This design was run with modified .lib files in place of the original ASAP7 PDK's. Gate delays, capacitances and power were changed (see the excerpt below), so these are not the results of the original ASAP7. The PDK's .lef, .gds and wire RC files are unchanged.

==> src/rtl/vga_capture_pkg.sv <==
// Shared constants and types for the VGA capture block.
// Holds the nominal 640x480@60 timing, the default bus widths, the capture
// FSM state encoding and a helper that totals one timing axis.
package vga_capture_pkg;

    localparam int H_ACTIVE_DEF = 640;
    localparam int H_FP_DEF     = 16;
    localparam int H_SYNC_DEF   = 96;
    localparam int H_BP_DEF     = 48;
    localparam int V_ACTIVE_DEF = 480;
    localparam int V_FP_DEF     = 10;
    localparam int V_SYNC_DEF   = 2;
    localparam int V_BP_DEF     = 33;
    localparam int DATA_W_DEF   = 12;
    localparam int ADDR_W_DEF   = 19;

    typedef enum logic [1:0] {
        ST_UNLOCKED = 2'd0,
        ST_MEASURE  = 2'd1,
        ST_LOCKED   = 2'd2
    } cap_state_t;

    // Full period of one axis (pixels per line or lines per frame).
    function automatic int axis_total(input int active, input int fp,
                                      input int sync, input int bp);
        return active + fp + sync + bp;
    endfunction

endpackage

==> src/rtl/vga_capture_if.sv <==
// Frame-buffer write port of the VGA capture block.
//   wr_en       write strobe
//   wr_addr     linear pixel address, y*H_ACTIVE+x
//   wr_data     pixel value
//   frame_start pulses with the write of address 0
//   frame_done  pulses with the write of the last address of the frame
// master: the capture block; slave: the frame-buffer RAM side.
interface vga_capture_if
    import vga_capture_pkg::*;
#(
    parameter int DATA_W = DATA_W_DEF,
    parameter int ADDR_W = ADDR_W_DEF
);
    logic              wr_en;
    logic [ADDR_W-1:0] wr_addr;
    logic [DATA_W-1:0] wr_data;
    logic              frame_start;
    logic              frame_done;

    modport master (output wr_en, wr_addr, wr_data, frame_start, frame_done);
    modport slave  (input  wr_en, wr_addr, wr_data, frame_start, frame_done);
endinterface

==> src/rtl/vga_capture_sync_edge.sv <==
// Two-stage register for an active-low sync input plus a falling-edge pulse.
//   clk, rst  pixel clock, asynchronous active-high reset (stages reset to 1)
//   din       raw sync input
//   fall      high while the newer stage is 0 and the older stage is 1
module vga_capture_sync_edge (
    input  logic clk,
    input  logic rst,
    input  logic din,
    output logic fall
);
    logic s1;
    logic s2;

    always_ff @(posedge clk or posedge rst) begin
        if (rst) begin
            s1 <= 1'b1;
            s2 <= 1'b1;
        end else begin
            s1 <= din;
            s2 <= s1;
        end
    end

    assign fall = s2 & ~s1;
endmodule

==> src/rtl/vga_capture.sv <==
// VGA receive side: locks to incoming hsync/vsync timing and writes every
// active pixel of armed frames into the frame buffer.
//   clk, rst    pixel clock, asynchronous active-high reset
//   hsync/vsync incoming syncs, active low
//   rgb_in      incoming pixel
//   capture_en  frame enable, latched at each frame start while locked
//   fb          frame-buffer write port (master)
//   locked      timing verified over a full clean frame
//   sync_err    one-cycle pulse per timing violation while measuring/locked
module vga_capture
    import vga_capture_pkg::*;
#(
    parameter int H_ACTIVE = H_ACTIVE_DEF,
    parameter int H_FP     = H_FP_DEF,
    parameter int H_SYNC   = H_SYNC_DEF,
    parameter int H_BP     = H_BP_DEF,
    parameter int V_ACTIVE = V_ACTIVE_DEF,
    parameter int V_FP     = V_FP_DEF,
    parameter int V_SYNC   = V_SYNC_DEF,
    parameter int V_BP     = V_BP_DEF,
    parameter int DATA_W   = DATA_W_DEF,
    parameter int ADDR_W   = ADDR_W_DEF
) (
    input  logic              clk,
    input  logic              rst,
    input  logic              hsync,
    input  logic              vsync,
    input  logic [DATA_W-1:0] rgb_in,
    input  logic              capture_en,
    vga_capture_if.master     fb,
    output logic              locked,
    output logic              sync_err
);
    localparam int H_TOTAL      = axis_total(H_ACTIVE, H_FP, H_SYNC, H_BP);
    localparam int V_TOTAL      = axis_total(V_ACTIVE, V_FP, V_SYNC, V_BP);
    localparam int HP_W         = $clog2(H_TOTAL + 1);
    localparam int VL_W         = $clog2(V_TOTAL + 1);
    localparam int FRAME_PIXELS = H_ACTIVE * V_ACTIVE;

    localparam logic [HP_W-1:0]   H_END    = HP_W'(H_TOTAL);
    localparam logic [HP_W-1:0]   H_LAST   = HP_W'(H_TOTAL - 1);
    localparam logic [HP_W-1:0]   H_ACT_LO = HP_W'(H_SYNC + H_BP);
    localparam logic [HP_W-1:0]   H_ACT_HI = HP_W'(H_SYNC + H_BP + H_ACTIVE - 1);
    localparam logic [VL_W-1:0]   V_END    = VL_W'(V_TOTAL);
    localparam logic [VL_W-1:0]   V_LAST   = VL_W'(V_TOTAL - 1);
    localparam logic [VL_W-1:0]   V_ACT_LO = VL_W'(V_SYNC + V_BP);
    localparam logic [VL_W-1:0]   V_ACT_HI = VL_W'(V_SYNC + V_BP + V_ACTIVE - 1);
    localparam logic [ADDR_W-1:0] A_LAST   = ADDR_W'(FRAME_PIXELS - 1);

    logic              hfall_p0;
    logic              vfall_p0;
    logic [DATA_W-1:0] pix_p0;

    cap_state_t        state_q;
    logic              meas_err_q;
    logic              arm_q;
    logic [ADDR_W-1:0] addr_q;
    logic [HP_W-1:0]   hpos_q;
    logic [VL_W-1:0]   vline_q;
    logic              vpend_q;

    logic [HP_W-1:0]   hpos_p0;
    logic [VL_W-1:0]   vline_p0;
    logic              vzero_p0;
    logic              viol_p0;
    logic              active_p0;
    logic              write_p0;

    // Stage p0: syncs and pixel registered together so edges stay aligned with data.
    vga_capture_sync_edge u_hs (.clk(clk), .rst(rst), .din(hsync), .fall(hfall_p0));
    vga_capture_sync_edge u_vs (.clk(clk), .rst(rst), .din(vsync), .fall(vfall_p0));

    always_ff @(posedge clk or posedge rst) begin
        if (rst) pix_p0 <= '0;
        else     pix_p0 <= rgb_in;
    end

    // Position of the pixel now in stage p0 and the timing checks it completes.
    // hpos_q/vline_q hold the position of the previous pixel.
    always_comb begin
        hpos_p0  = hpos_q;
        vline_p0 = vline_q;
        vzero_p0 = 1'b0;
        viol_p0  = 1'b0;
        if (hfall_p0) begin
            hpos_p0  = '0;
            viol_p0  = (hpos_q != H_LAST);
            vzero_p0 = vpend_q | vfall_p0;
            if (vzero_p0) begin
                vline_p0 = '0;
                if (vline_q != V_LAST) viol_p0 = 1'b1;
            end else if (vline_q != V_END) begin
                vline_p0 = vline_q + VL_W'(1);
            end
        end else if (hpos_q != H_END) begin
            hpos_p0 = hpos_q + HP_W'(1);
            // Line ran past its nominal length: flag once, when the count saturates.
            if (hpos_q == H_LAST) viol_p0 = 1'b1;
        end
        active_p0 = (hpos_p0 >= H_ACT_LO) && (hpos_p0 <= H_ACT_HI) &&
                    (vline_p0 >= V_ACT_LO) && (vline_p0 <= V_ACT_HI);
        // A violation suppresses the write in the same cycle that locked drops.
        write_p0  = (state_q == ST_LOCKED) && arm_q && active_p0 && !viol_p0;
    end

    // Stage p1: counters, lock FSM and frame-buffer outputs.
    always_ff @(posedge clk or posedge rst) begin
        if (rst) begin
            hpos_q         <= '0;
            vline_q        <= '0;
            vpend_q        <= 1'b0;
            state_q        <= ST_UNLOCKED;
            meas_err_q     <= 1'b0;
            arm_q          <= 1'b0;
            addr_q         <= '0;
            locked         <= 1'b0;
            sync_err       <= 1'b0;
            fb.wr_en       <= 1'b0;
            fb.wr_addr     <= '0;
            fb.wr_data     <= '0;
            fb.frame_start <= 1'b0;
            fb.frame_done  <= 1'b0;
        end else begin
            hpos_q  <= hpos_p0;
            vline_q <= vline_p0;
            // Remember a vsync fall until the hsync fall that starts the line.
            vpend_q <= hfall_p0 ? 1'b0 : (vpend_q | vfall_p0);

            sync_err       <= viol_p0 && (state_q != ST_UNLOCKED);
            fb.wr_en       <= write_p0;
            fb.frame_start <= write_p0 && (addr_q == '0);
            fb.frame_done  <= write_p0 && (addr_q == A_LAST);
            if (write_p0) begin
                fb.wr_addr <= addr_q;
                fb.wr_data <= pix_p0;
                if (addr_q != A_LAST) addr_q <= addr_q + ADDR_W'(1);
            end

            case (state_q)
                ST_UNLOCKED: begin
                    if (vzero_p0) begin
                        state_q    <= ST_MEASURE;
                        meas_err_q <= 1'b0;
                    end
                end
                ST_MEASURE: begin
                    if (vzero_p0) begin
                        if (meas_err_q || viol_p0) begin
                            meas_err_q <= 1'b0;
                        end else begin
                            state_q <= ST_LOCKED;
                            locked  <= 1'b1;
                            arm_q   <= capture_en;
                            addr_q  <= '0;
                        end
                    end else if (viol_p0) begin
                        meas_err_q <= 1'b1;
                    end
                end
                ST_LOCKED: begin
                    if (viol_p0) begin
                        state_q <= ST_UNLOCKED;
                        locked  <= 1'b0;
                    end else if (vzero_p0) begin
                        arm_q  <= capture_en;
                        addr_q <= '0;
                    end
                end
                default: begin
                    state_q <= ST_UNLOCKED;
                    locked  <= 1'b0;
                end
            endcase
        end
    end
endmodule

==> src/flat_wrapper.sv <==
// flat-port wrapper written by rule: the top's interface ports become plain ports
module vga_capture_flat import vga_capture_pkg::*;
#(
    parameter int H_ACTIVE = H_ACTIVE_DEF,
    parameter int H_FP     = H_FP_DEF,
    parameter int H_SYNC   = H_SYNC_DEF,
    parameter int H_BP     = H_BP_DEF,
    parameter int V_ACTIVE = V_ACTIVE_DEF,
    parameter int V_FP     = V_FP_DEF,
    parameter int V_SYNC   = V_SYNC_DEF,
    parameter int V_BP     = V_BP_DEF,
    parameter int DATA_W   = DATA_W_DEF,
    parameter int ADDR_W   = ADDR_W_DEF
)
  (clk, rst, hsync, vsync, rgb_in, capture_en, locked, sync_err, fb_wr_en, fb_wr_addr, fb_wr_data, fb_frame_start, fb_frame_done);
  vga_capture_if #(.DATA_W(DATA_W), .ADDR_W(ADDR_W)) fb_i ();
  input  logic clk;
  input  logic rst;
  input  logic hsync;
  input  logic vsync;
  input  logic [DATA_W-1:0] rgb_in;
  input  logic capture_en;
  output logic locked;
  output logic sync_err;
  output wire logic [$bits(fb_i.wr_en)-1:0] fb_wr_en;
  output wire logic [$bits(fb_i.wr_addr)-1:0] fb_wr_addr;
  output wire logic [$bits(fb_i.wr_data)-1:0] fb_wr_data;
  output wire logic [$bits(fb_i.frame_start)-1:0] fb_frame_start;
  output wire logic [$bits(fb_i.frame_done)-1:0] fb_frame_done;
  assign fb_wr_en = fb_i.wr_en;
  assign fb_wr_addr = fb_i.wr_addr;
  assign fb_wr_data = fb_i.wr_data;
  assign fb_frame_start = fb_i.frame_start;
  assign fb_frame_done = fb_i.frame_done;
  vga_capture #(.H_ACTIVE(H_ACTIVE), .H_FP(H_FP), .H_SYNC(H_SYNC), .H_BP(H_BP), .V_ACTIVE(V_ACTIVE), .V_FP(V_FP), .V_SYNC(V_SYNC), .V_BP(V_BP), .DATA_W(DATA_W), .ADDR_W(ADDR_W)) u_core (.clk(clk), .rst(rst), .hsync(hsync), .vsync(vsync), .rgb_in(rgb_in), .capture_en(capture_en), .fb(fb_i), .locked(locked), .sync_err(sync_err));
endmodule
==> config.mk <==
export PLATFORM = asap7
export DESIGN_NAME = vga_capture_flat
export DESIGN_NICKNAME = d
export VERILOG_FILES = /design/src/rtl/vga_capture_pkg.sv /design/src/rtl/vga_capture_if.sv /design/src/rtl/vga_capture_sync_edge.sv /design/src/rtl/vga_capture.sv /design/src/flat_wrapper.sv
export SDC_FILE = /design/constraint.sdc
export NUM_CORES = 1
export LEC_CHECK = 0
export ABC_AREA = 1
export BC_NLDM_LIB_FILES = /design/modified/asap7sc7p5t_AO_RVT_FF_nldm_211120.lib /design/modified/asap7sc7p5t_INVBUF_RVT_FF_nldm_220122.lib /design/modified/asap7sc7p5t_OA_RVT_FF_nldm_211120.lib /design/modified/asap7sc7p5t_SIMPLE_RVT_FF_nldm_211120.lib /design/modified/asap7sc7p5t_SEQ_RVT_FF_nldm_220123.lib
export BUFFER_PORTS_ARGS = -buffer_cell BUFx2_ASAP7_75t_R
export CAP_MARGIN = 10
export CORE_AREA = 1 1 13.4 13.6
export CORNER = BC
export CTS_BUF_LIST = BUFx8_ASAP7_75t_R
export CTS_CLUSTER_DIAMETER = 25
export DETAILED_ROUTE_END_ITERATION = 16
export DIE_AREA = 0 0 14.4 14.6
export PLACE_DENSITY = 0.78
export REMOVE_ABC_BUFFERS = 1
export SLEW_MARGIN = 20
export SYNTH_ARGS = -nofsm -noshare
export SYNTH_HDL_FRONTEND = slang
export SYNTH_SLANG_ARGS = --single-unit
==> constraint.sdc <==
# times in ps, capacitances in fF
create_clock -name clk -period 380 [get_ports clk]
set_input_delay 38 -clock clk [delete_from_list [all_inputs] [get_ports clk]]
set_output_delay 38 -clock clk [all_outputs]
set_load 1 [all_outputs]
==> asap7_excerpts/config.mk <==
# Excerpt of asap7/config.mk
# The design's config.mk overrides what is set with ?=.
export DONT_USE_CELLS          = *x1p*_ASAP7* *xp*_ASAP7*
export DONT_USE_CELLS          += SDF* ICG*
export MIN_ROUTING_LAYER       ?= M2
export MIN_CLK_ROUTING_LAYER   ?= M4
export MAX_ROUTING_LAYER       ?= M7
==> asap7_excerpts/tech.lef <==
# Excerpt of asap7/lef/asap7_tech_1x_201209.lef
LAYER M2
  TYPE ROUTING ;
  DIRECTION HORIZONTAL ;
  WIDTH 0.018 ;
  PITCH 0.045 0.036 ;
END M2
LAYER M3
  TYPE ROUTING ;
  DIRECTION VERTICAL ;
  PITCH 0.036 ;
  WIDTH 0.018 ;
END M3
LAYER M4
  TYPE ROUTING ;
  DIRECTION HORIZONTAL ;
  PITCH 0.048 ;
  WIDTH 0.024 ;
END M4
LAYER M5
  TYPE ROUTING ;
  DIRECTION VERTICAL ;
  PITCH 0.048 ;
  WIDTH 0.024 ;
END M5
LAYER M6
  TYPE ROUTING ;
  DIRECTION HORIZONTAL ;
  PITCH 0.064 ;
  WIDTH 0.032 ;
END M6
LAYER M7
  TYPE ROUTING ;
  DIRECTION VERTICAL ;
  PITCH 0.064 ;
  WIDTH 0.032 ;
  TYPE ROUTING ;
  DIRECTION VERTICAL ;
END M7
# Excerpt of asap7/lef/asap7sc7p5t_28_R_1x_220121a.lef
SITE asap7sc7p5t
  CLASS CORE ;
  SIZE 0.054 BY 0.270 ;
END asap7sc7p5t
==> asap7_excerpts/setRC.tcl <==
# Excerpt of asap7/setRC.tcl
# kohm/um and fF/um, for estimates until the routed wires are extracted.
set_layer_rc -layer M2 -resistance 4.62311E-02 -capacitance 1.84542E-01
set_layer_rc -layer M3 -resistance 3.63251E-02 -capacitance 1.53955E-01
set_layer_rc -layer M4 -resistance 2.03083E-02 -capacitance 1.89434E-01
set_layer_rc -layer M5 -resistance 1.93005E-02 -capacitance 1.71593E-01
set_layer_rc -layer M6 -resistance 1.18619E-02 -capacitance 1.76146E-01
set_layer_rc -layer M7 -resistance 1.25311E-02 -capacitance 1.47030E-01
set_wire_rc -signal -resistance 3.23151E-02 -capacitance 1.73323E-01
set_wire_rc -clock -resistance 5.13971E-02 -capacitance 1.44549E-01
==> asap7_excerpts/modified/cells.lib <==
/* modified .lib: these are not the original PDK's values */
/* Excerpt of the modified library that the flow read. Cells: for some kinds of gate, the type with
   the most total area after synthesis of run 1. It also covers part of the worst setup path after
   synthesis of run 1. Some of that path's arcs have their delay table, with only the index points
   near the path's slews and loads. Further tables are examples, with their first few index points
   only. All files have the units and conditions of the first. Everything else is left out. */
/* /design/modified/asap7sc7p5t_AO_RVT_FF_nldm_211120.lib (modified) */
library (asap7sc7p5t_AO_RVT_FF_nldm_211120) {
  delay_model : table_lookup;
  capacitive_load_unit (1,ff);
  leakage_power_unit : "1pW";
  time_unit : "1ps";
  voltage_unit : "1V";
  input_threshold_pct_fall : 50;
  input_threshold_pct_rise : 50;
  nom_voltage : 0.77;
  output_threshold_pct_fall : 50;
  output_threshold_pct_rise : 50;
  slew_lower_threshold_pct_fall : 10;
  slew_lower_threshold_pct_rise : 10;
  slew_upper_threshold_pct_fall : 90;
  slew_upper_threshold_pct_rise : 90;
  lu_table_template (delay_template_7x7_x1) {
    variable_1 : input_net_transition;
    variable_2 : total_output_net_capacitance;
  }
  cell (AO21x1_ASAP7_75t_R) {
    area : 0.08748;
    leakage_power () {
      value : 154.188;
    }
    pin (Y) {
      direction : output;
      function : "(A1 * A2) + (B)";
      timing () {
        related_pin : "A1";
        timing_sense : positive_unate;
        timing_type : combinational;
        cell_rise (delay_template_7x7_x1) {
          index_1 ("5, 10, 20");
          index_2 ("0.72, 1.44, 2.88");
          values ( \
            "16.1202, 19.094, 24.4206", \
            "17.268, 20.2467, 25.5662", \
            "19.1684, 22.2016, 27.5777" \
          );
        }
      }
    }
    pin (A1) {
      direction : input;
      capacitance : 0.576607;
    }
    pin (A2) {
      direction : input;
      capacitance : 0.589781;
    }
    pin (B) {
      direction : input;
      capacitance : 0.590051;
    }
  }
}
/* /design/modified/asap7sc7p5t_INVBUF_RVT_FF_nldm_220122.lib (modified) */
library (asap7sc7p5t_INVBUF_RVT_FF_nldm_211120) {
  lu_table_template (delay_template_7x7_x1) {
    variable_1 : input_net_transition;
    variable_2 : total_output_net_capacitance;
  }
  cell (BUFx12f_ASAP7_75t_R) {
    area : 0.26244;
    leakage_power () {
      value : 662.762;
    }
    pin (Y) {
      direction : output;
      function : "A";
    }
    pin (A) {
      direction : input;
      capacitance : 3.35626;
    }
  }
  cell (BUFx6f_ASAP7_75t_R) {
    area : 0.1458;
    pin (Y) {
      direction : output;
      function : "A";
      timing () {
        related_pin : "A";
        timing_sense : positive_unate;
        timing_type : combinational;
        cell_fall (delay_template_7x7_x1) {
          index_1 ("5, 10");
          index_2 ("2.88, 5.76");
          values ( \
            "11.3122, 12.8942", \
            "12.9641, 14.5346" \
          );
        }
      }
    }
    pin (A) {
      direction : input;
      capacitance : 1.71978;
    }
  }
  cell (INVx1_ASAP7_75t_R) {
    area : 0.04374;
    leakage_power () {
      value : 69.1463;
    }
    pin (Y) {
      direction : output;
      function : "!A";
    }
    pin (A) {
      direction : input;
      capacitance : 0.704227;
    }
  }
  cell (INVx4_ASAP7_75t_R) {
    area : 0.08748;
    pin (Y) {
      direction : output;
      function : "!A";
      timing () {
        related_pin : "A";
        timing_sense : negative_unate;
        timing_type : combinational;
        cell_fall (delay_template_7x7_x1) {
          index_1 ("5, 10, 20");
          index_2 ("5.76, 11.52, 23.04");
          values ( \
            "5.74258, 8.79897, 14.9488", \
            "7.12586, 10.2743, 16.4545", \
            "9.04939, 12.9947, 19.317" \
          );
        }
      }
    }
    pin (A) {
      direction : input;
      capacitance : 2.6711;
    }
  }
}
/* /design/modified/asap7sc7p5t_OA_RVT_FF_nldm_211120.lib (modified) */
library (asap7sc7p5t_OA_RVT_FF_nldm_211120) {
  lu_table_template (delay_template_7x7_x1) {
    variable_1 : input_net_transition;
    variable_2 : total_output_net_capacitance;
  }
  power_lut_template (power_template_7x7_x1) {
    variable_1 : input_transition_time;
    variable_2 : total_output_net_capacitance;
  }
  cell (OAI21x1_ASAP7_75t_R) {
    area : 0.11664;
    leakage_power () {
      value : 114.468;
    }
    pin (Y) {
      direction : output;
      function : "(!A1 * !A2) + (!B)";
      timing () {
        related_pin : "A2";
        timing_sense : negative_unate;
        timing_type : combinational;
        cell_rise (delay_template_7x7_x1) {
          index_1 ("5, 10");
          index_2 ("1.44, 2.88");
          values ( \
            "6.84029, 9.49975", \
            "7.70508, 10.3764" \
          );
        }
      }
      internal_power () {
        related_pin : "B";
        when : "(!A1 * A2)";
        rise_power (power_template_7x7_x1) {
          index_1 ("5, 10, 20");
          index_2 ("0.72, 1.44");
          values ( \
            "0.399015, 0.40673", \
            "0.389771, 0.394427", \
            "0.389881, 0.393415" \
          );
        }
      }
    }
    pin (A1) {
      direction : input;
      capacitance : 1.18964;
    }
    pin (A2) {
      direction : input;
      capacitance : 1.03576;
    }
    pin (B) {
      direction : input;
      capacitance : 1.32373;
    }
  }
}
/* /design/modified/asap7sc7p5t_SIMPLE_RVT_FF_nldm_211120.lib (modified) */
library (asap7sc7p5t_SIMPLE_RVT_FF_nldm_250407) {
  lu_table_template (delay_template_7x7) {
    variable_1 : input_net_transition;
    variable_2 : total_output_net_capacitance;
  }
  power_lut_template (power_template_7x7) {
    variable_1 : input_transition_time;
    variable_2 : total_output_net_capacitance;
  }
  cell (AND4x1_ASAP7_75t_R) {
    area : 0.10206;
    cell_leakage_power : 71.8018;
    leakage_power () {
      value : 71.8018;
    }
    pin (Y) {
      direction : output;
      function : "(A * B * C * D)";
      timing () {
        related_pin : "A";
        timing_sense : positive_unate;
        timing_type : combinational;
        cell_rise (delay_template_7x7) {
          index_1 ("5, 10, 20");
          index_2 ("0.72, 1.44, 2.88");
          values ( \
            "25.1253, 28.9339, 35.3272", \
            "26.6533, 30.4602, 36.8375", \
            "30.0737, 33.8633, 40.2213" \
          );
        }
      }
    }
    pin (A) {
      direction : input;
      capacitance : 0.749653;
    }
    pin (B) {
      direction : input;
      capacitance : 0.699799;
    }
    pin (C) {
      direction : input;
      capacitance : 0.697807;
    }
    pin (D) {
      direction : input;
      capacitance : 0.718264;
    }
  }
  cell (NAND2x1_ASAP7_75t_R) {
    area : 0.08748;
    cell_leakage_power : 123.409;
    leakage_power () {
      value : 123.409;
    }
    pin (Y) {
      direction : output;
      function : "(!A) + (!B)";
      timing () {
        related_pin : "A";
        timing_sense : negative_unate;
        timing_type : combinational;
        cell_rise (delay_template_7x7) {
          index_1 ("20, 40");
          index_2 ("1.44, 2.88, 5.76, 11.52");
          values ( \
            "11.6058, 14.8236, 20.897, 32.9412", \
            "15.4624, 19.655, 26.4571, 38.5014" \
          );
        }
      }
      internal_power () {
        related_pin : "B";
        rise_power (power_template_7x7) {
          index_1 ("5, 10");
          index_2 ("0.72, 1.44");
          values ( \
            "0.170935, 0.186887", \
            "0.155903, 0.169743" \
          );
        }
      }
    }
    pin (A) {
      direction : input;
      capacitance : 1.25162;
    }
    pin (B) {
      direction : input;
      capacitance : 1.25344;
    }
  }
  cell (NOR2x1_ASAP7_75t_R) {
    area : 0.08748;
    cell_leakage_power : 91.7458;
    leakage_power () {
      value : 91.7458;
    }
    pin (Y) {
      direction : output;
      function : "(!A * !B)";
      timing () {
        related_pin : "A";
        timing_sense : negative_unate;
        timing_type : combinational;
        cell_fall (delay_template_7x7) {
          index_1 ("40, 80");
          index_2 ("5.76, 11.52");
          values ( \
            "29.9675, 43.6113", \
            "39.1519, 55.9191" \
          );
        }
      }
    }
    pin (A) {
      direction : input;
      capacitance : 1.30733;
    }
    pin (B) {
      direction : input;
      capacitance : 1.32503;
    }
  }
  cell (OR2x2_ASAP7_75t_R) {
    area : 0.08748;
    pin (Y) {
      direction : output;
      function : "(A) + (B)";
      timing () {
        related_pin : "B";
        timing_sense : positive_unate;
        timing_type : combinational;
        cell_fall (delay_template_7x7) {
          index_1 ("5, 10");
          index_2 ("1.44, 2.88");
          values ( \
            "13.3045, 15.3113", \
            "14.5269, 16.5372" \
          );
        }
      }
    }
    pin (A) {
      direction : input;
      capacitance : 0.683202;
    }
    pin (B) {
      direction : input;
      capacitance : 0.68073;
    }
  }
  cell (OR4x1_ASAP7_75t_R) {
    area : 0.10206;
    cell_leakage_power : 76.4849;
    leakage_power () {
      value : 76.4849;
    }
    pin (Y) {
      direction : output;
      function : "(A) + (B) + (C) + (D)";
    }
    pin (A) {
      direction : input;
      capacitance : 0.781747;
    }
    pin (B) {
      direction : input;
      capacitance : 0.730238;
    }
    pin (C) {
      direction : input;
      capacitance : 0.728677;
    }
    pin (D) {
      direction : input;
      capacitance : 0.750227;
    }
  }
  cell (TIEHIx1_ASAP7_75t_R) {
    area : 0.04374;
    cell_leakage_power : 1.3924;
    leakage_power () {
      value : 1.3924;
    }
    pin (H) {
      direction : output;
      function : "1";
    }
  }
  cell (XOR2x2_ASAP7_75t_R) {
    area : 0.16038;
    cell_leakage_power : 223.962;
    leakage_power () {
      value : 223.962;
    }
    pin (Y) {
      direction : output;
      function : "(A * !B) + (!A * B)";
      timing () {
        related_pin : "A";
        timing_sense : non_unate;
        timing_type : combinational;
        cell_rise (delay_template_7x7) {
          index_1 ("5, 10, 20");
          index_2 ("1.44, 2.88, 5.76");
          values ( \
            "20.6544, 22.966, 26.901", \
            "21.9664, 24.2817, 28.2159", \
            "24.2481, 26.5654, 30.502" \
          );
        }
      }
    }
    pin (A) {
      direction : input;
      capacitance : 1.03566;
    }
    pin (B) {
      direction : input;
      capacitance : 1.12501;
    }
  }
}
/* /design/modified/asap7sc7p5t_SEQ_RVT_FF_nldm_220123.lib (modified) */
library (asap7sc7p5t_SEQ_RVT_FF_nldm_220123) {
  lu_table_template (delay_template_7x7) {
    variable_1 : input_net_transition;
    variable_2 : total_output_net_capacitance;
  }
  power_lut_template (passive_power_template_7x1) {
    variable_1 : input_transition_time;
  }
  cell (DFFASRHQNx1_ASAP7_75t_R) {
    area : 0.37908;
    leakage_power () {
      value : 387.062;
    }
    pin (QN) {
      direction : output;
      function : "IQN";
      timing () {
        related_pin : "CLK";
        timing_sense : non_unate;
        timing_type : rising_edge;
        cell_rise (delay_template_7x7) {
          index_1 ("5, 10");
          index_2 ("2.88, 5.76, 11.52");
          values ( \
            "46.7685, 56.5432, 73.1709", \
            "48.3117, 58.0845, 74.7495" \
          );
        }
      }
    }
    pin (CLK) {
      direction : input;
      capacitance : 0.488057;
      internal_power () {
        when : "(!D * !RESETN * !SETN * !QN)";
        rise_power (passive_power_template_7x1) {
          index_1 ("5, 10, 20");
          values ( \
            "0.24084, 0.237355, 0.23398" \
          );
        }
      }
    }
    pin (D) {
      direction : input;
      capacitance : 0.604726;
    }
    pin (RESETN) {
      direction : input;
      capacitance : 0.778822;
    }
    pin (SETN) {
      direction : input;
      capacitance : 1.12953;
    }
    ff (IQN,IQNN) {
      clear : "!SETN";
      clocked_on : "CLK";
      next_state : "!D";
      preset : "!RESETN";
    }
  }
}
# results with the modified .lib
* Use of the excerpt's cells after synthesis of run 1
** Cells by type
- DFFASRHQNx1 :: count 96, area of all instances 36.392 µm²
- NAND2x1 :: count 86, area of all instances 7.523 µm²
- OAI21x1 :: count 52, area of all instances 6.065 µm²
- INVx1 :: count 125, area of all instances 5.468 µm²
- NOR2x1 :: count 36, area of all instances 3.149 µm²
- OR4x1 :: count 13, area of all instances 1.327 µm²
- OR2x2 :: count 8, area of all instances 0.700 µm²
- BUFx12f :: count 2, area of all instances 0.525 µm²
- AND4x1 :: count 5, area of all instances 0.510 µm²
- XOR2x2 :: count 3, area of all instances 0.481 µm²
- AO21x1 :: count 4, area of all instances 0.350 µm²
- BUFx6f :: count 2, area of all instances 0.292 µm²
- INVx4 :: count 1, area of all instances 0.087 µm²
- TIEHIx1 :: count 1, area of all instances 0.044 µm²
- types not in the excerpt (23) :: count 105, area of all instances 12.466 µm²
- all cells :: count 539, area of all instances 75.379 µm²

* Cell delays on the worst setup path before layout of run 1
OpenSTA, ideal clock, no wires.
** Launch
- Path kind :: register to register
- Launch clock arrival :: 0.0 ps
** Arcs
- DFFASRHQNx1 :: timing arc CLK->QN, edge in and out rise->rise, input transition 0.0 ps, output load 5.20 fF, arc delay 53.1 ps, arrival at the output 53.1 ps
- NOR2x1 :: timing arc A->Y, edge in and out rise->fall, input transition 41.1 ps, output load 6.03 fF, arc delay 30.9 ps, arrival at the output 84.0 ps
- NAND2x1 :: timing arc A->Y, edge in and out fall->rise, input transition 39.4 ps, output load 3.86 fF, arc delay 21.8 ps, arrival at the output 105.8 ps
- INVx2 :: timing arc A->Y, edge in and out rise->fall, input transition 26.8 ps, output load 1.85 fF, arc delay 7.8 ps, arrival at the output 113.5 ps
- OA21x2 :: timing arc A1->Y, edge in and out fall->fall, input transition 9.4 ps, output load 1.72 fF, arc delay 13.3 ps, arrival at the output 126.8 ps
- BUFx6f :: timing arc A->Y, edge in and out fall->fall, input transition 6.4 ps, output load 2.60 fF, arc delay 11.6 ps, arrival at the output 138.4 ps
- OR2x2 :: timing arc B->Y, edge in and out fall->fall, input transition 5.4 ps, output load 1.18 fF, arc delay 13.0 ps, arrival at the output 151.4 ps
- OAI21x1 :: timing arc A1->Y, edge in and out fall->rise, input transition 6.0 ps, output load 1.25 fF, arc delay 6.7 ps, arrival at the output 158.2 ps
- NAND2x1 :: timing arc B->Y, edge in and out rise->fall, input transition 9.6 ps, output load 1.04 fF, arc delay 5.5 ps, arrival at the output 163.7 ps
- OAI21x1 :: timing arc A2->Y, edge in and out fall->rise, input transition 7.1 ps, output load 2.67 fF, arc delay 9.5 ps, arrival at the output 173.1 ps
- NOR2x2 :: timing arc B->Y, edge in and out rise->fall, input transition 15.8 ps, output load 5.87 fF, arc delay 14.6 ps, arrival at the output 187.8 ps
- NAND2x2 :: timing arc B->Y, edge in and out fall->rise, input transition 19.1 ps, output load 5.02 fF, arc delay 12.6 ps, arrival at the output 200.4 ps
- INVx4 :: timing arc A->Y, edge in and out rise->fall, input transition 17.8 ps, output load 10.43 fF, arc delay 11.7 ps, arrival at the output 212.1 ps
- BUFx12f :: timing arc A->Y, edge in and out fall->fall, input transition 15.3 ps, output load 14.82 fF, arc delay 17.5 ps, arrival at the output 229.6 ps
- BUFx12f :: timing arc A->Y, edge in and out fall->fall, input transition 10.8 ps, output load 12.53 fF, arc delay 15.6 ps, arrival at the output 245.2 ps
- NAND2x1 :: timing arc B->Y, edge in and out fall->rise, input transition 9.6 ps, output load 0.61 fF, arc delay 5.8 ps, arrival at the output 251.0 ps
- OA21x2 :: timing arc B->Y, edge in and out rise->rise, input transition 13.3 ps, output load 0.60 fF, arc delay 11.7 ps, arrival at the output 262.7 ps
** End of the path
- Data arrival time :: 262.7 ps
- Data required time :: 365.4 ps
- Path slack :: 102.7 ps

# results with the modified .lib
==> results of run 1 <==
==> cell type report <==
class | count | share of cell area
inverters | 133 | 0.0679
repair buffers | 70 | 0.0591
clock inverters | 7 | 0.0116
clock buffers | 9 | 0.0178
flip-flops and latches | 96 | 0.412
well taps | 92 | 0.0304
multi-input cells | 294 | 0.353
tie cells | 96 | 0.0476
==> critical path, stage by stage (launching register included) <==
cell and delay [ps]:
DFFASRHQNx1_ASAP7_75t_R 52, NAND2x2_ASAP7_75t_R 24, INVx3_ASAP7_75t_R 14, NAND2x1_ASAP7_75t_R 38, OAI21x1_ASAP7_75t_R 11, INVx1_ASAP7_75t_R 7, OA21x2_ASAP7_75t_R 14, NOR2x1_ASAP7_75t_R 10
NAND3x1_ASAP7_75t_R 9, OAI21x1_ASAP7_75t_R 6, INVx2_ASAP7_75t_R 7, NOR2x2_ASAP7_75t_R 14, NAND2x2_ASAP7_75t_R 11, INVx4_ASAP7_75t_R 20, BUFx6f_ASAP7_75t_R 31, NAND2x1_ASAP7_75t_R 9
OA21x2_ASAP7_75t_R 11
==> stage by stage <==
stage / setup WS, ps / total power [mW]
2_1_floorplan: 21.5 / 0.296
3_3_place_gp: 69.0 / 0.309
6_report: 55.3 / 0.538
3_5_place_dp: 62.8 / 0.311
4_1_cts: 59.7 / 0.542
5_1_grt: 44.0 / 0.561
==> what timing repair did <==
item	4_1_cts	5_1_grt
endpoints found under the hold margin	14	0
hold buffers	14	0
setup buffers	0	0
==> power groups by stage <==
stage          registers [mW]  logic [mW]  clock network [mW]
2_1_floorplan           0.212      0.0835                   0
3_3_place_gp            0.214      0.0951                   0
3_5_place_dp            0.214      0.0964                   0
4_1_cts                 0.210      0.0992               0.233
5_1_grt                 0.211       0.106               0.244
6_report                0.210      0.0988               0.229
==> synthesized netlist by cell type <==
library cell / instances / area (µm²)
AO21x2_ASAP7_75t_R: 1 / 0.102
OAI22x1_ASAP7_75t_R: 1 / 0.146
AND4x1_ASAP7_75t_R: 5 / 0.510
NOR2x1_ASAP7_75t_R: 36 / 3.15
BUFx12f_ASAP7_75t_R: 2 / 0.525
BUFx4f_ASAP7_75t_R: 2 / 0.233
AO21x1_ASAP7_75t_R: 4 / 0.350
INVx3_ASAP7_75t_R: 1 / 0.0729
AND2x2_ASAP7_75t_R: 3 / 0.262
AOI21x1_ASAP7_75t_R: 1 / 0.117
INVx4_ASAP7_75t_R: 1 / 0.0875
BUFx2_ASAP7_75t_R: 4 / 0.292
OR5x1_ASAP7_75t_R: 2 / 0.233
INVx2_ASAP7_75t_R: 6 / 0.350
NAND3x2_ASAP7_75t_R: 1 / 0.292
NAND2x2_ASAP7_75t_R: 4 / 0.583
TIEHIx1_ASAP7_75t_R: 1 / 0.0437
NOR3x1_ASAP7_75t_R: 4 / 0.642
OR2x2_ASAP7_75t_R: 8 / 0.700
OA211x2_ASAP7_75t_R: 1 / 0.117
DFFASRHQNx1_ASAP7_75t_R: 96 / 36.4
NAND3x1_ASAP7_75t_R: 15 / 2.41
OA21x2_ASAP7_75t_R: 34 / 3.47
XOR2x2_ASAP7_75t_R: 3 / 0.481
OR3x1_ASAP7_75t_R: 5 / 0.437
INVx1_ASAP7_75t_R: 125 / 5.47
BUFx6f_ASAP7_75t_R: 2 / 0.292
NOR3x2_ASAP7_75t_R: 1 / 0.292
OAI21x1_ASAP7_75t_R: 52 / 6.07
NOR2x2_ASAP7_75t_R: 3 / 0.437
AO32x1_ASAP7_75t_R: 1 / 0.117
NAND2x1_ASAP7_75t_R: 86 / 7.52
OA31x2_ASAP7_75t_R: 4 / 0.875
BUFx3_ASAP7_75t_R: 5 / 0.437
AND3x1_ASAP7_75t_R: 5 / 0.437
AND5x1_ASAP7_75t_R: 1 / 0.117
OR4x1_ASAP7_75t_R: 13 / 1.33
==> metal layers <==
layer	up-vias	wire length [µm]	GRT usage
M1	1878	-	-
M2	2612	449	0.164
M3	163	655	0.164
M4	37	76	0.0185
M5	0	42	0.0267
M6	0	0	0
M7	-	0	0
==> sequential cells by signal (all words and copies together) (netlist names) <==
signal	flops
u_core.u_vs.s1	1
u_core.arm_q	1
u_core.addr_q	19
u_core.u_vs.s2	1
u_core.sync_err	1
u_core.fb.frame_done	1
u_core.state_q	2
u_core.u_hs.s2	1
u_core.fb.wr_en	1
u_core.u_hs.s1	1
u_core.meas_err_q	1
u_core.hpos_q	10
u_core.vpend_q	1
u_core.fb.wr_data	12
u_core.pix_p0	12
u_core.fb.wr_addr	19
u_core.fb.frame_start	1
u_core.locked	1
u_core.vline_q	10
==> kinds of logic after synthesis <==
family / share of synthesized area
other: 0.000580
buffers and inverters: 0.103
AO/OA/AOI/OAI: 0.151
flip-flops: 0.483
XOR/XNOR: 0.00638
AND/OR/NAND/NOR: 0.257
==> final timing paths <==
check | cells after the start | end | from
setup / recovery | 16 | u_core.fb.wr_data[6]$_DFFE_PP0P_ | u_core.u_hs.s1$_DFF_PP1_
hold / removal | 2 | u_core.u_hs.s1$_DFF_PP1_ | hsync
setup reg to reg | 16 | u_core.fb.wr_data[6]$_DFFE_PP0P_ | u_core.u_hs.s1$_DFF_PP1_
hold reg to reg | 1 | u_core.u_vs.s2$_DFF_PP1_ | u_core.u_vs.s1$_DFF_PP1_
max in group asynchronous | 3 | u_core.pix_p0[4]$_DFF_PP0_ | rst
min in group asynchronous | 2 | u_core.hpos_q[5]$_DFF_PP0_ | rst
==> flow_summary.html, run 1 <==
<table>
<tr><th>Metric</th><th>Value</th></tr>
<tr><th colspan="2">Run status</th></tr>
<tr><td>Run status</td><td>finished, final reports clean</td></tr>
<tr><th colspan="2">Detailed routing</th></tr>
<tr><td>Routed length per placed instance</td><td>1.53 µm</td></tr>
<tr><td>Routed vias/inst</td><td>5.88</td></tr>
<tr><td>DR vias</td><td>4690</td></tr>
<tr><td>Number of DRC violations after detailed routing</td><td>0</td></tr>
<tr><td>Total detailed-routing wirelength</td><td>1220 µm</td></tr>
<tr><td>Number of iterations in the first detailed-routing pass</td><td>3</td></tr>
<tr><td>Post-DRT Antenna Nets</td><td>0</td></tr>
<tr><td>Number of design-rule violations left by the first detailed-router iteration</td><td>111</td></tr>
<tr><th colspan="2">Synth</th></tr>
<tr><td>Cell area after technology mapping</td><td>75.4 µm²</td></tr>
<tr><td>Synthesized instance count</td><td>539</td></tr>
<tr><td>Yosys reg bits</td><td>96</td></tr>
<tr><td>Portion of the post-synthesis area used by sequential elements</td><td>0.483</td></tr>
<tr><td>Synth warnings</td><td>1</td></tr>
<tr><td>Number of unique standard cell types used by synthesis</td><td>37</td></tr>
<tr><td>Synth Area per Inst</td><td>0.140 µm²</td></tr>
<tr><th colspan="2">Timing</th></tr>
<tr><td>Final hold viol count</td><td>0</td></tr>
<tr><td>Least-Margin Pin Slew</td><td>189 ps</td></tr>
<tr><td>Max Fclk</td><td>3.08 GHz</td></tr>
<tr><td>Final period util</td><td>0.855</td></tr>
<tr><td>Tmin final</td><td>325 ps</td></tr>
<tr><td>Unrepaired setup endpoints after global routing</td><td>no</td></tr>
<tr><td>Layout Skew</td><td>3.75 ps</td></tr>
<tr><td>Worst hold slack after final layout</td><td>3.07 ps</td></tr>
<tr><td>Final TNS setup</td><td>0 ps</td></tr>
<tr><td>Total setup violations reported at the end of the flow</td><td>0</td></tr>
<tr><td>Worst slew margin</td><td>0.408</td></tr>
<tr><td>Number of pins with negative max-slew slack in the final report</td><td>0</td></tr>
<tr><th colspan="2">Power and ir drop</th></tr>
<tr><td>P_sw</td><td>0.252 mW</td></tr>
<tr><td>Max IR drop VDD</td><td>0.00225 V</td></tr>
<tr><td>Sequential fraction of design power</td><td>0.390</td></tr>
<tr><td>Areal power density over the cells</td><td>6090 mW/mm²</td></tr>
<tr><td>Gate power share</td><td>0.184</td></tr>
<tr><td>Sw frac</td><td>0.468</td></tr>
<tr><td>Clock network fraction of total power</td><td>0.426</td></tr>
<tr><td>Leakage power total</td><td>69.4 nW</td></tr>
<tr><td>Pint</td><td>0.286 mW</td></tr>
<tr><th colspan="2">Worst setup path</th></tr>
<tr><td>Required time of the worst setup path</td><td>409 ps</td></tr>
<tr><td>Critical path class</td><td>flop to flop</td></tr>
<tr><td>Worst reg2reg setup slack</td><td>55 ps</td></tr>
<tr><td>Critical path capture point type</td><td>flop</td></tr>
<tr><td>Critical path launch point type</td><td>flop</td></tr>
<tr><td>Critical-path maximum fanout</td><td>34</td></tr>
<tr><td>Crit path DAT</td><td>354 ps</td></tr>
<tr><th colspan="2">Cells and area</th></tr>
<tr><td>Nets</td><td>717</td></tr>
<tr><td>Final non-filler cell total</td><td>797</td></tr>
<tr><td>Sequential cell area in the final layout</td><td>36.4 µm²</td></tr>
<tr><td>Fraction of layout cells with a size suffix above 1</td><td>0.224</td></tr>
<tr><td>Leading cell type in the layout, fill and taps excluded</td><td>INVx1_ASAP7_75t_R</td></tr>
<tr><td>Fill cell instance count of the final layout</td><td>813</td></tr>
<tr><td>Non-Filler Cell Area, Final</td><td>88.3 µm²</td></tr>
<tr><td>Area of the multi-input gates</td><td>31.2 µm²</td></tr>
<tr><td>Diode count</td><td>0</td></tr>
<tr><td>Area growth syn-to-layout</td><td>17.1%</td></tr>
<tr><td>Core utilization of the finished layout</td><td>0.575</td></tr>
<tr><td>Most frequent cells in the layout</td><td>INVx1_ASAP7_75t_R (124), DFFASRHQNx1_ASAP7_75t_R (96), TIEHIx1_ASAP7_75t_R (96), NAND2x1_ASAP7_75t_R (86), BUFx2_ASAP7_75t_R (66)</td></tr>
<tr><th colspan="2">Placed design</th></tr>
<tr><td>Cell count after placement</td><td>767</td></tr>
<tr><td>Final Wtd Congestion</td><td>0.545</td></tr>
<tr><td>Post-detail-place hpwl</td><td>936 µm</td></tr>
<tr><td>Placed cell areas</td><td>84.7 µm²</td></tr>
<tr><td>Count of buffers from port buffering</td><td>52</td></tr>
<tr><th colspan="2">Clocking</th></tr>
<tr><td>CTS clock-pin slew for the worst setup and hold paths</td><td>17 ps</td></tr>
<tr><td>Number of clock sinks seen by CTS</td><td>96</td></tr>
<tr><td>Clock latency at the later pin of the worst-skew pair</td><td>43 ps</td></tr>
<tr><td>Cts bufs inserted</td><td>9</td></tr>
<tr><td>CTS H-tree lvls</td><td>3</td></tr>
<tr><td>CTS tree</td><td>built</td></tr>
<tr><td>Buffer depth of the longest clock path</td><td>2</td></tr>
<tr><td>Root buffer cell</td><td>BUFx8_ASAP7_75t_R</td></tr>
<tr><td>Number of instances resized during post-cts repair</td><td>0</td></tr>
<tr><th colspan="2">Floorplan</th></tr>
<tr><td>Rows</td><td>46</td></tr>
<tr><td>Die width</td><td>14.4 µm</td></tr>
<tr><td>Overall die area</td><td>210 µm²</td></tr>
<tr><td>Initial core utilization</td><td>0.491</td></tr>
<tr><td>Ports</td><td>53</td></tr>
<tr><td>Area inside the core boundary</td><td>154 µm²</td></tr>
<tr><td>Vertical die dimension</td><td>14.6 µm</td></tr>
<tr><th colspan="2">Global routing</th></tr>
<tr><td>Overflow left after global routing</td><td>0</td></tr>
<tr><td>Wire length of the first global-routing pass</td><td>2120 µm</td></tr>
<tr><td>Combined global-route utilization of all metal layers</td><td>0.0766</td></tr>
<tr><td>Via count of the first global-routing pass</td><td>4656</td></tr>
<tr><td>Pin count of the biggest net entering global routing</td><td>62</td></tr>
<tr><th colspan="2">Min path</th></tr>
<tr><td>Type of the worst min-delay path</td><td>input pin to flop</td></tr>
<tr><th colspan="2">Flow run</th></tr>
<tr><td>Max_cap viols</td><td>0</td></tr>
</table>
No activity file was read; power rests on OpenSTA's default activity.
==> run 2: changes to the inputs <==
- MAX_ROUTING_LAYER: default -> M5
- clock period: 380 -> 420 ps (I/O delays scaled with it)
# results with the modified .lib
==> run 2 against run 1 <==
Effect of this change: hold slack better by 5.9 ps; worst setup slack worse by 13 ps; first-iteration DRC count is 15% lower; final cell count shrank 0.13%; largest cell class unchanged; largest power group is now sequential cells.
==> flow_summary.html, run 2 (synthesis gave the netlist of run 1 again) <==
<table>
<tr><th>Metric</th><th>Value</th></tr>
<tr><th colspan="2">Global routing</th></tr>
<tr><td>Wire length of the first global-routing pass</td><td>2050 µm (-3.3%)</td></tr>
<tr><td>Overflow left after global routing</td><td>0 (unchanged)</td></tr>
<tr><td>Combined global-route utilization of all metal layers</td><td>0.0967 (+0.0201)</td></tr>
<tr><td>Via count of the first global-routing pass</td><td>4523 (-2.9%)</td></tr>
<tr><td>Pin count of the biggest net entering global routing</td><td>70 (+13%)</td></tr>
<tr><th colspan="2">Cells and area</th></tr>
<tr><td>Most frequent cells in the layout</td><td>INVx1_ASAP7_75t_R (126), DFFASRHQNx1_ASAP7_75t_R (96), TIEHIx1_ASAP7_75t_R (96), NAND2x1_ASAP7_75t_R (86), BUFx2_ASAP7_75t_R (66)</td></tr>
<tr><td>Area growth syn-to-layout</td><td>16.2%</td></tr>
<tr><td>Fraction of layout cells with a size suffix above 1</td><td>0.220 (-0.00394)</td></tr>
<tr><td>Fill cell instance count of the final layout</td><td>814 (+0.12%)</td></tr>
<tr><td>Nets</td><td>716 (-0.14%)</td></tr>
<tr><td>Leading cell type in the layout, fill and taps excluded</td><td>INVx1_ASAP7_75t_R</td></tr>
<tr><td>Biggest registers after layout</td><td>u_core.addr_q x19, u_core.fb.wr_addr x19</td></tr>
<tr><td>Diode count</td><td>0 (unchanged)</td></tr>
<tr><td>Non-Filler Cell Area, Final</td><td>87.6 µm² (-0.79%)</td></tr>
<tr><th colspan="2">Timing</th></tr>
<tr><td>Worst slew margin</td><td>0.367 (-0.0411)</td></tr>
<tr><td>Unrepaired setup endpoints after global routing</td><td>no</td></tr>
<tr><td>Final hold viol count</td><td>0 (unchanged)</td></tr>
<tr><td>Crit path setup slack, layout</td><td>42.5 ps (-12.8 ps)</td></tr>
<tr><td>Least-Margin Pin Slew</td><td>202 ps (+13.2 ps)</td></tr>
<tr><td>Total setup violations reported at the end of the flow</td><td>0 (unchanged)</td></tr>
<tr><td>Max Fclk</td><td>2.65 GHz (-14%)</td></tr>
<tr><td>Final period util</td><td>0.899 (+0.0443)</td></tr>
<tr><td>Final TNS setup</td><td>0 ps (unchanged)</td></tr>
<tr><td>Tmin final</td><td>378 ps (+52.8 ps)</td></tr>
<tr><td>Layout Skew</td><td>2.87 ps (-0.884 ps)</td></tr>
<tr><td>Number of pins with negative max-slew slack in the final report</td><td>0 (unchanged)</td></tr>
<tr><th colspan="2">Detailed routing</th></tr>
<tr><td>Number of DRC violations after detailed routing</td><td>0 (unchanged)</td></tr>
<tr><td>Routed vias/inst</td><td>5.92 (+0.55%)</td></tr>
<tr><td>Post-DRT Antenna Nets</td><td>0 (unchanged)</td></tr>
<tr><td>Number of iterations in the first detailed-routing pass</td><td>4 (+1)</td></tr>
<tr><td>Total detailed-routing wirelength</td><td>1220 µm (-0.25%)</td></tr>
<tr><td>DR vias</td><td>4710 (+0.43%)</td></tr>
<tr><td>Number of design-rule violations left by the first detailed-router iteration</td><td>94 (-15%)</td></tr>
<tr><td>Routed length per placed instance</td><td>1.53 µm (-0.12%)</td></tr>
<tr><th colspan="2">Flow run</th></tr>
<tr><td>Max_cap viols</td><td>0 (unchanged)</td></tr>
<tr><th colspan="2">Clocking</th></tr>
<tr><td>Buffer depth of the longest clock path</td><td>2 (unchanged)</td></tr>
<tr><td>Number of clock sinks seen by CTS</td><td>96 (unchanged)</td></tr>
<tr><td>Clock latency at the later pin of the worst-skew pair</td><td>43 ps (about the same)</td></tr>
<tr><td>Buffer count from post-CTS setup fixing</td><td>0 (unchanged)</td></tr>
<tr><td>Hold-fix buffers at CTS</td><td>14 (unchanged)</td></tr>
<tr><td>CTS H-tree lvls</td><td>3 (unchanged)</td></tr>
<tr><td>Number of instances resized during post-cts repair</td><td>0 (unchanged)</td></tr>
<tr><td>CTS tree</td><td>built</td></tr>
<tr><td>CTS clock-pin slew for the worst setup and hold paths</td><td>14 ps (-3 ps)</td></tr>
<tr><td>Root buffer cell</td><td>BUFx8_ASAP7_75t_R</td></tr>
<tr><td>Cts bufs inserted</td><td>9 (unchanged)</td></tr>
<tr><th colspan="2">Floorplan</th></tr>
<tr><td>Area inside the core boundary</td><td>154 µm² (unchanged)</td></tr>
<tr><td>Overall die area</td><td>210 µm² (unchanged)</td></tr>
<tr><td>Die width</td><td>14.4 µm (unchanged)</td></tr>
<tr><td>Initial core utilization</td><td>0.491 (unchanged)</td></tr>
<tr><td>Ports</td><td>53 (unchanged)</td></tr>
<tr><td>Vertical die dimension</td><td>14.6 µm (unchanged)</td></tr>
<tr><td>Rows</td><td>46 (unchanged)</td></tr>
<tr><th colspan="2">Placed design</th></tr>
<tr><td>Post-detail-place hpwl</td><td>919 µm (-1.8%)</td></tr>
<tr><td>Placed cell areas</td><td>84.5 µm² (-0.17%)</td></tr>
<tr><td>Final Wtd Congestion</td><td>0.583 (+7.0%)</td></tr>
<tr><td>Count of buffers from port buffering</td><td>52 (unchanged)</td></tr>
<tr><td>Worst setup timing slack at the placement stage</td><td>57.4 ps (-5.36 ps)</td></tr>
<tr><th colspan="2">Worst setup path</th></tr>
<tr><td>Critical path capture point type</td><td>flop</td></tr>
<tr><td>Critical path launch point type</td><td>flop</td></tr>
<tr><td>Critical path class</td><td>flop to flop</td></tr>
<tr><td>Critical-path maximum fanout</td><td>22 (-35%)</td></tr>
<tr><td>Crit path DAT</td><td>406 ps (+52 ps)</td></tr>
<tr><td>Required time of the worst setup path</td><td>448 ps (+39 ps)</td></tr>
<tr><td>Worst reg2reg setup slack</td><td>42 ps (-13 ps)</td></tr>
<tr><th colspan="2">Power and ir drop</th></tr>
<tr><td>Max IR drop VDD</td><td>0.00161 V (-29%)</td></tr>
<tr><td>Sum of internal, switching and leakage power</td><td>0.459 mW (-15%)</td></tr>
<tr><td>Areal power density over the cells</td><td>5240 mW/mm² (-14%)</td></tr>
<tr><td>Leakage power total</td><td>68.3 nW (-1.6%)</td></tr>
<tr><th colspan="2">Run status</th></tr>
<tr><td>Run status</td><td>finished, final reports clean</td></tr>
<tr><th colspan="2">Min path</th></tr>
<tr><td>Type of the worst min-delay path</td><td>input pin to flop</td></tr>
</table>
[run 2: critical path: stages (launching register included)]
cell,delay [ps]
DFFASRHQNx1_ASAP7_75t_R,51
NAND2x2_ASAP7_75t_R,34
INVx3_ASAP7_75t_R,18
NAND2x1_ASAP7_75t_R,40
OAI21x1_ASAP7_75t_R,15
OAI22x1_ASAP7_75t_R,13
NOR2x1_ASAP7_75t_R,14
NAND3x1_ASAP7_75t_R,10
OAI21x1_ASAP7_75t_R,6
INVx2_ASAP7_75t_R,7
NOR2x2_ASAP7_75t_R,14
NAND2x2_ASAP7_75t_R,30
INVx4_ASAP7_75t_R,27
BUFx3_ASAP7_75t_R,33
NAND2x1_ASAP7_75t_R,11
OA21x2_ASAP7_75t_R,12
[run 2: metrics by stage]
| stage | hold WS, ps | utilization | instances |
|---|---|---|---|
| finish | 8.98 | 0.570 | 796 |
| global route | 6.34 | 0.570 | 796 |
| CTS | 8.07 | 0.570 | 796 |
| detailed placement | 35.4 | 0.550 | 766 |
| global placement | 34.7 | 0.550 | 766 |
| floorplan | 31.9 | - | 619 |
[run 2: layer usage]
metal | up-vias | track usage | wire length, µm
M7 | - | - | 0
M6 | 0 | - | 0
M5 | 0 | 0.0190 | 38
M4 | 40 | 0.0251 | 79
M3 | 188 | 0.164 | 655
M2 | 2606 | 0.152 | 447
M1 | 1876 | - | -
[run 2: power by group]
part	switching (mW)	internal [mW]
logic	0.0648	0.0244
clock network	0.122	0.0585
registers	0.0196	0.170
[run 2: layout make-up]
class | instances | area, µm² | share of cell area
multi-input cells | 294 | 31.2 | 0.356
clock buffers | 9 | 1.57 | 0.0180
clock inverters | 7 | 0.467 | 0.00533
tie cells | 96 | 4.20 | 0.0480
well taps | 92 | 2.68 | 0.0306
inverters | 133 | 5.99 | 0.0684
repair buffers | 69 | 5.07 | 0.0579
flip-flops and latches | 96 | 36.4 | 0.416
[run 2: final timing paths]
| check | from | endpoint | cells past startpoint |
|---|---|---|---|
| setup reg to reg | u_core.u_hs.s1$_DFF_PP1_ | u_core.fb.wr_addr[2]$_DFFE_PP0P_ | 15 |
| hold / removal | hsync | u_core.u_hs.s1$_DFF_PP1_ | 2 |
| min in group asynchronous | rst | u_core.pix_p0[8]$_DFF_PP0_ | 2 |
| hold reg to reg | u_core.u_vs.s1$_DFF_PP1_ | u_core.u_vs.s2$_DFF_PP1_ | 1 |
| setup / recovery | u_core.u_hs.s1$_DFF_PP1_ | u_core.fb.wr_addr[2]$_DFFE_PP0P_ | 15 |
| max in group asynchronous | rst | u_core.fb.wr_addr[14]$_DFFE_PP0P_ | 3 |
==> run 3: changes to the inputs <==
- CAP_MARGIN: 10 -> 20
- RECOVER_POWER: default -> 25
# results with the modified .lib
==> run 3 against run 2 <==
Effect of this change: final cell count is the same; register-to-register slack about the same; critical path depth stayed put; worst setup slack unchanged; fmax unchanged; hold slack did not move; flip-flop and latch count is the same; sequential power is essentially flat; sequential share of layout area hardly changed; the flow now finishes with violations (capacitance limit, slew limit); critical endpoint unchanged.
==> flow_summary.html, run 3 (synthesis gave the netlist of run 1 again) <==
<table>
<tr><th>Metric</th><th>Value</th></tr>
<tr><th colspan="2">Run status</th></tr>
<tr><td>Run status</td><td>finished, violations left</td></tr>
<tr><td>Violated checks</td><td>capacitance limit, slew limit</td></tr>
<tr><th colspan="2">Timing</th></tr>
<tr><td>Total setup violations reported at the end of the flow</td><td>0 (unchanged)</td></tr>
<tr><td>Unrepaired setup endpoints after global routing</td><td>no</td></tr>
<tr><td>Number of pins with negative max-slew slack in the final report</td><td>70 (+70)</td></tr>
<tr><td>Final period util</td><td>0.899 (unchanged)</td></tr>
<tr><td>Final TNS setup</td><td>0 ps (unchanged)</td></tr>
<tr><td>Max Fclk</td><td>2.65 GHz (unchanged)</td></tr>
<tr><td>Final hold viol count</td><td>0 (unchanged)</td></tr>
<tr><td>Least-Margin Pin Slew</td><td>385 ps (+182 ps)</td></tr>
<tr><td>Worst slew margin</td><td>-0.202 (-0.569)</td></tr>
<tr><td>Layout Skew</td><td>2.87 ps (unchanged)</td></tr>
<tr><td>Tmin final</td><td>378 ps (unchanged)</td></tr>
<tr><td>Worst hold slack after final layout</td><td>8.98 ps (unchanged)</td></tr>
<tr><th colspan="2">Cells and area</th></tr>
<tr><td>Core utilization of the finished layout</td><td>0.570 (about the same)</td></tr>
<tr><td>Leading cell type in the layout, fill and taps excluded</td><td>INVx1_ASAP7_75t_R</td></tr>
<tr><td>Most frequent cells in the layout</td><td>INVx1_ASAP7_75t_R (127), DFFASRHQNx1_ASAP7_75t_R (96), TIEHIx1_ASAP7_75t_R (96), NAND2x1_ASAP7_75t_R (86), BUFx2_ASAP7_75t_R (66)</td></tr>
<tr><td>Nets</td><td>716 (unchanged)</td></tr>
<tr><td>Final non-filler cell total</td><td>796 (unchanged)</td></tr>
<tr><td>Diode count</td><td>0 (unchanged)</td></tr>
<tr><td>Area growth syn-to-layout</td><td>16.2% (about the same)</td></tr>
<tr><td>Non-Filler Cell Area, Final</td><td>87.6 µm² (about the same)</td></tr>
<tr><td>Fraction of layout cells with a size suffix above 1</td><td>0.219 (-0.00142)</td></tr>
<tr><td>Biggest registers after layout</td><td>u_core.addr_q x19, u_core.fb.wr_addr x19</td></tr>
<tr><th colspan="2">Worst setup path</th></tr>
<tr><td>Critical path launch point type</td><td>flop</td></tr>
<tr><td>Top Family by Delay on Critical Path</td><td>simple AND/OR/NAND/NOR gates</td></tr>
<tr><td>Critical path capture point type</td><td>flop</td></tr>
<tr><td>Crit path DAT</td><td>406 ps (about the same)</td></tr>
<tr><td>Critical path, cell by cell</td><td>NAND2x2, INVx3, NAND2x1, OAI21x1, OAI22x1, NOR2x1, NAND3x1, OAI21x1, INVx2, NOR2x2, NAND2x2, INVx4, BUFx3, NAND2x1, OA21x2</td></tr>
<tr><td>Critical path class</td><td>flop to flop</td></tr>
<tr><td>Critical-path maximum fanout</td><td>22 (unchanged)</td></tr>
<tr><td>Number of buffers and inverters on the critical path</td><td>4 (unchanged)</td></tr>
<tr><td>Required time of the worst setup path</td><td>448 ps (about the same)</td></tr>
<tr><td>Cell at the slowest stage of the critical path</td><td>DFFASRHQNx1_ASAP7_75t_R</td></tr>
<tr><td>Largest stage delay on the critical path</td><td>51 ps (about the same)</td></tr>
<tr><th colspan="2">Power and ir drop</th></tr>
<tr><td>Max IR drop VDD</td><td>0.00161 V (about the same)</td></tr>
<tr><td>Areal power density over the cells</td><td>5240 mW/mm² (about the same)</td></tr>
<tr><td>Leakage power total</td><td>68.3 nW (about the same)</td></tr>
<tr><th colspan="2">Global routing</th></tr>
<tr><td>Wire length of the first global-routing pass</td><td>2050 µm (unchanged)</td></tr>
<tr><td>Pin count of the biggest net entering global routing</td><td>70 (unchanged)</td></tr>
<tr><td>Combined global-route utilization of all metal layers</td><td>0.0967 (unchanged)</td></tr>
<tr><td>Via count of the first global-routing pass</td><td>4523 (unchanged)</td></tr>
<tr><td>Overflow left after global routing</td><td>0 (unchanged)</td></tr>
<tr><th colspan="2">Detailed routing</th></tr>
<tr><td>Length of routed wiring on M2</td><td>447 µm (unchanged)</td></tr>
<tr><td>Post-DRT Antenna Nets</td><td>0 (unchanged)</td></tr>
<tr><td>Total detailed-routing wirelength</td><td>1220 µm (unchanged)</td></tr>
<tr><td>WL M4</td><td>79 µm (unchanged)</td></tr>
<tr><td>Number of iterations in the first detailed-routing pass</td><td>4 (unchanged)</td></tr>
<tr><td>Routed length per placed instance</td><td>1.53 µm (unchanged)</td></tr>
<tr><td>Number of DRC violations after detailed routing</td><td>0 (unchanged)</td></tr>
<tr><td>Number of design-rule violations left by the first detailed-router iteration</td><td>94 (unchanged)</td></tr>
<tr><td>Routed vias/inst</td><td>5.92 (unchanged)</td></tr>
<tr><td>DR vias</td><td>4710 (unchanged)</td></tr>
<tr><td>Routed wl M3</td><td>655 µm (unchanged)</td></tr>
<tr><th colspan="2">Floorplan</th></tr>
<tr><td>Vertical die dimension</td><td>14.6 µm (unchanged)</td></tr>
<tr><td>Area inside the core boundary</td><td>154 µm² (unchanged)</td></tr>
<tr><td>Ports</td><td>53 (unchanged)</td></tr>
<tr><td>Rows</td><td>46 (unchanged)</td></tr>
<tr><td>Overall die area</td><td>210 µm² (unchanged)</td></tr>
<tr><td>Die width</td><td>14.4 µm (unchanged)</td></tr>
<tr><td>Initial core utilization</td><td>0.491 (unchanged)</td></tr>
<tr><th colspan="2">Placed design</th></tr>
<tr><td>Final Wtd Congestion</td><td>0.583 (unchanged)</td></tr>
<tr><td>Post-detail-place hpwl</td><td>919 µm (unchanged)</td></tr>
<tr><td>Placed cell areas</td><td>84.5 µm² (unchanged)</td></tr>
<tr><td>Cell count after placement</td><td>766 (unchanged)</td></tr>
<tr><td>Count of buffers from port buffering</td><td>52 (unchanged)</td></tr>
<tr><th colspan="2">Clocking</th></tr>
<tr><td>Number of clock sinks seen by CTS</td><td>96 (unchanged)</td></tr>
<tr><td>Cts bufs inserted</td><td>9 (unchanged)</td></tr>
<tr><td>Buffer depth of the longest clock path</td><td>2 (unchanged)</td></tr>
<tr><td>Clock latency at the later pin of the worst-skew pair</td><td>43 ps (about the same)</td></tr>
<tr><td>CTS tree</td><td>built</td></tr>
<tr><td>CTS clock-pin slew for the worst setup and hold paths</td><td>14 ps (about the same)</td></tr>
<tr><td>Root buffer cell</td><td>BUFx8_ASAP7_75t_R</td></tr>
<tr><td>Buffer count from post-CTS setup fixing</td><td>0 (unchanged)</td></tr>
<tr><td>CTS H-tree lvls</td><td>3 (unchanged)</td></tr>
<tr><th colspan="2">Flow run</th></tr>
<tr><td>Max_cap viols</td><td>1 (+1)</td></tr>
<tr><th colspan="2">Min path</th></tr>
<tr><td>Type of the worst min-delay path</td><td>input pin to flop</td></tr>
</table>
## run 3: cell types whose count changed in the layout (fill, tap and decap cells not counted)
cell               previous run  this run
INVx1_ASAP7_75t_R           126       127
INVx2_ASAP7_75t_R             8         7
## run 3: worst paths after layout
kind	end	cells after the start	slack [ps]	startpoint
worst min register to register	u_core.u_vs.s2$_DFF_PP1_	1	35	u_core.u_vs.s1$_DFF_PP1_
max in group asynchronous	u_core.fb.wr_addr[14]$_DFFE_PP0P_	3	192	rst
min in group asynchronous	u_core.pix_p0[8]$_DFF_PP0_	2	96	rst
worst max-delay path	u_core.fb.wr_addr[2]$_DFFE_PP0P_	15	42	u_core.u_hs.s1$_DFF_PP1_
worst min-delay path	u_core.u_hs.s1$_DFF_PP1_	2	9	hsync
worst max register to register	u_core.fb.wr_addr[2]$_DFFE_PP0P_	15	42	u_core.u_hs.s1$_DFF_PP1_
## run 3: stage by stage
step,worst slack (ps),total power [mW]
final,42.5,0.459
after global routing,28.3,0.478
after CTS,54.2,0.463
after detailed placement,57.4,0.280
after global placement,64.2,0.279
after floorplan,61.5,0.268
## run 3: cell type report
class	count	area, µm²
Clock buffer	9	1.57
Clock inverter	7	0.467
Fill cell	815	66.0
Inverter	133	5.98
Multi-Input combinational cell	294	31.2
Sequential cell	96	36.4
Tap cell	92	2.68
Tie cell	96	4.20
Timing Repair Buffer	69	5.07
## run 3: timing repair
action / 4_1_cts / 5_1_grt
gates resized for setup: 0 / 0
hold endpoints to repair: 14 / 0
hold buffers: 14 / 0
## run 3: where the power goes
part           internal (mW)  switching, mW
sequential             0.170         0.0196
combinational         0.0244         0.0647
clock                 0.0585          0.122
## run 3: layer usage
metal  share of wire  global-route usage
M2              0.37               0.152
M4             0.065              0.0251
M5             0.031              0.0190
M6                 0                   -
M3              0.54               0.164
M7                 0                   -
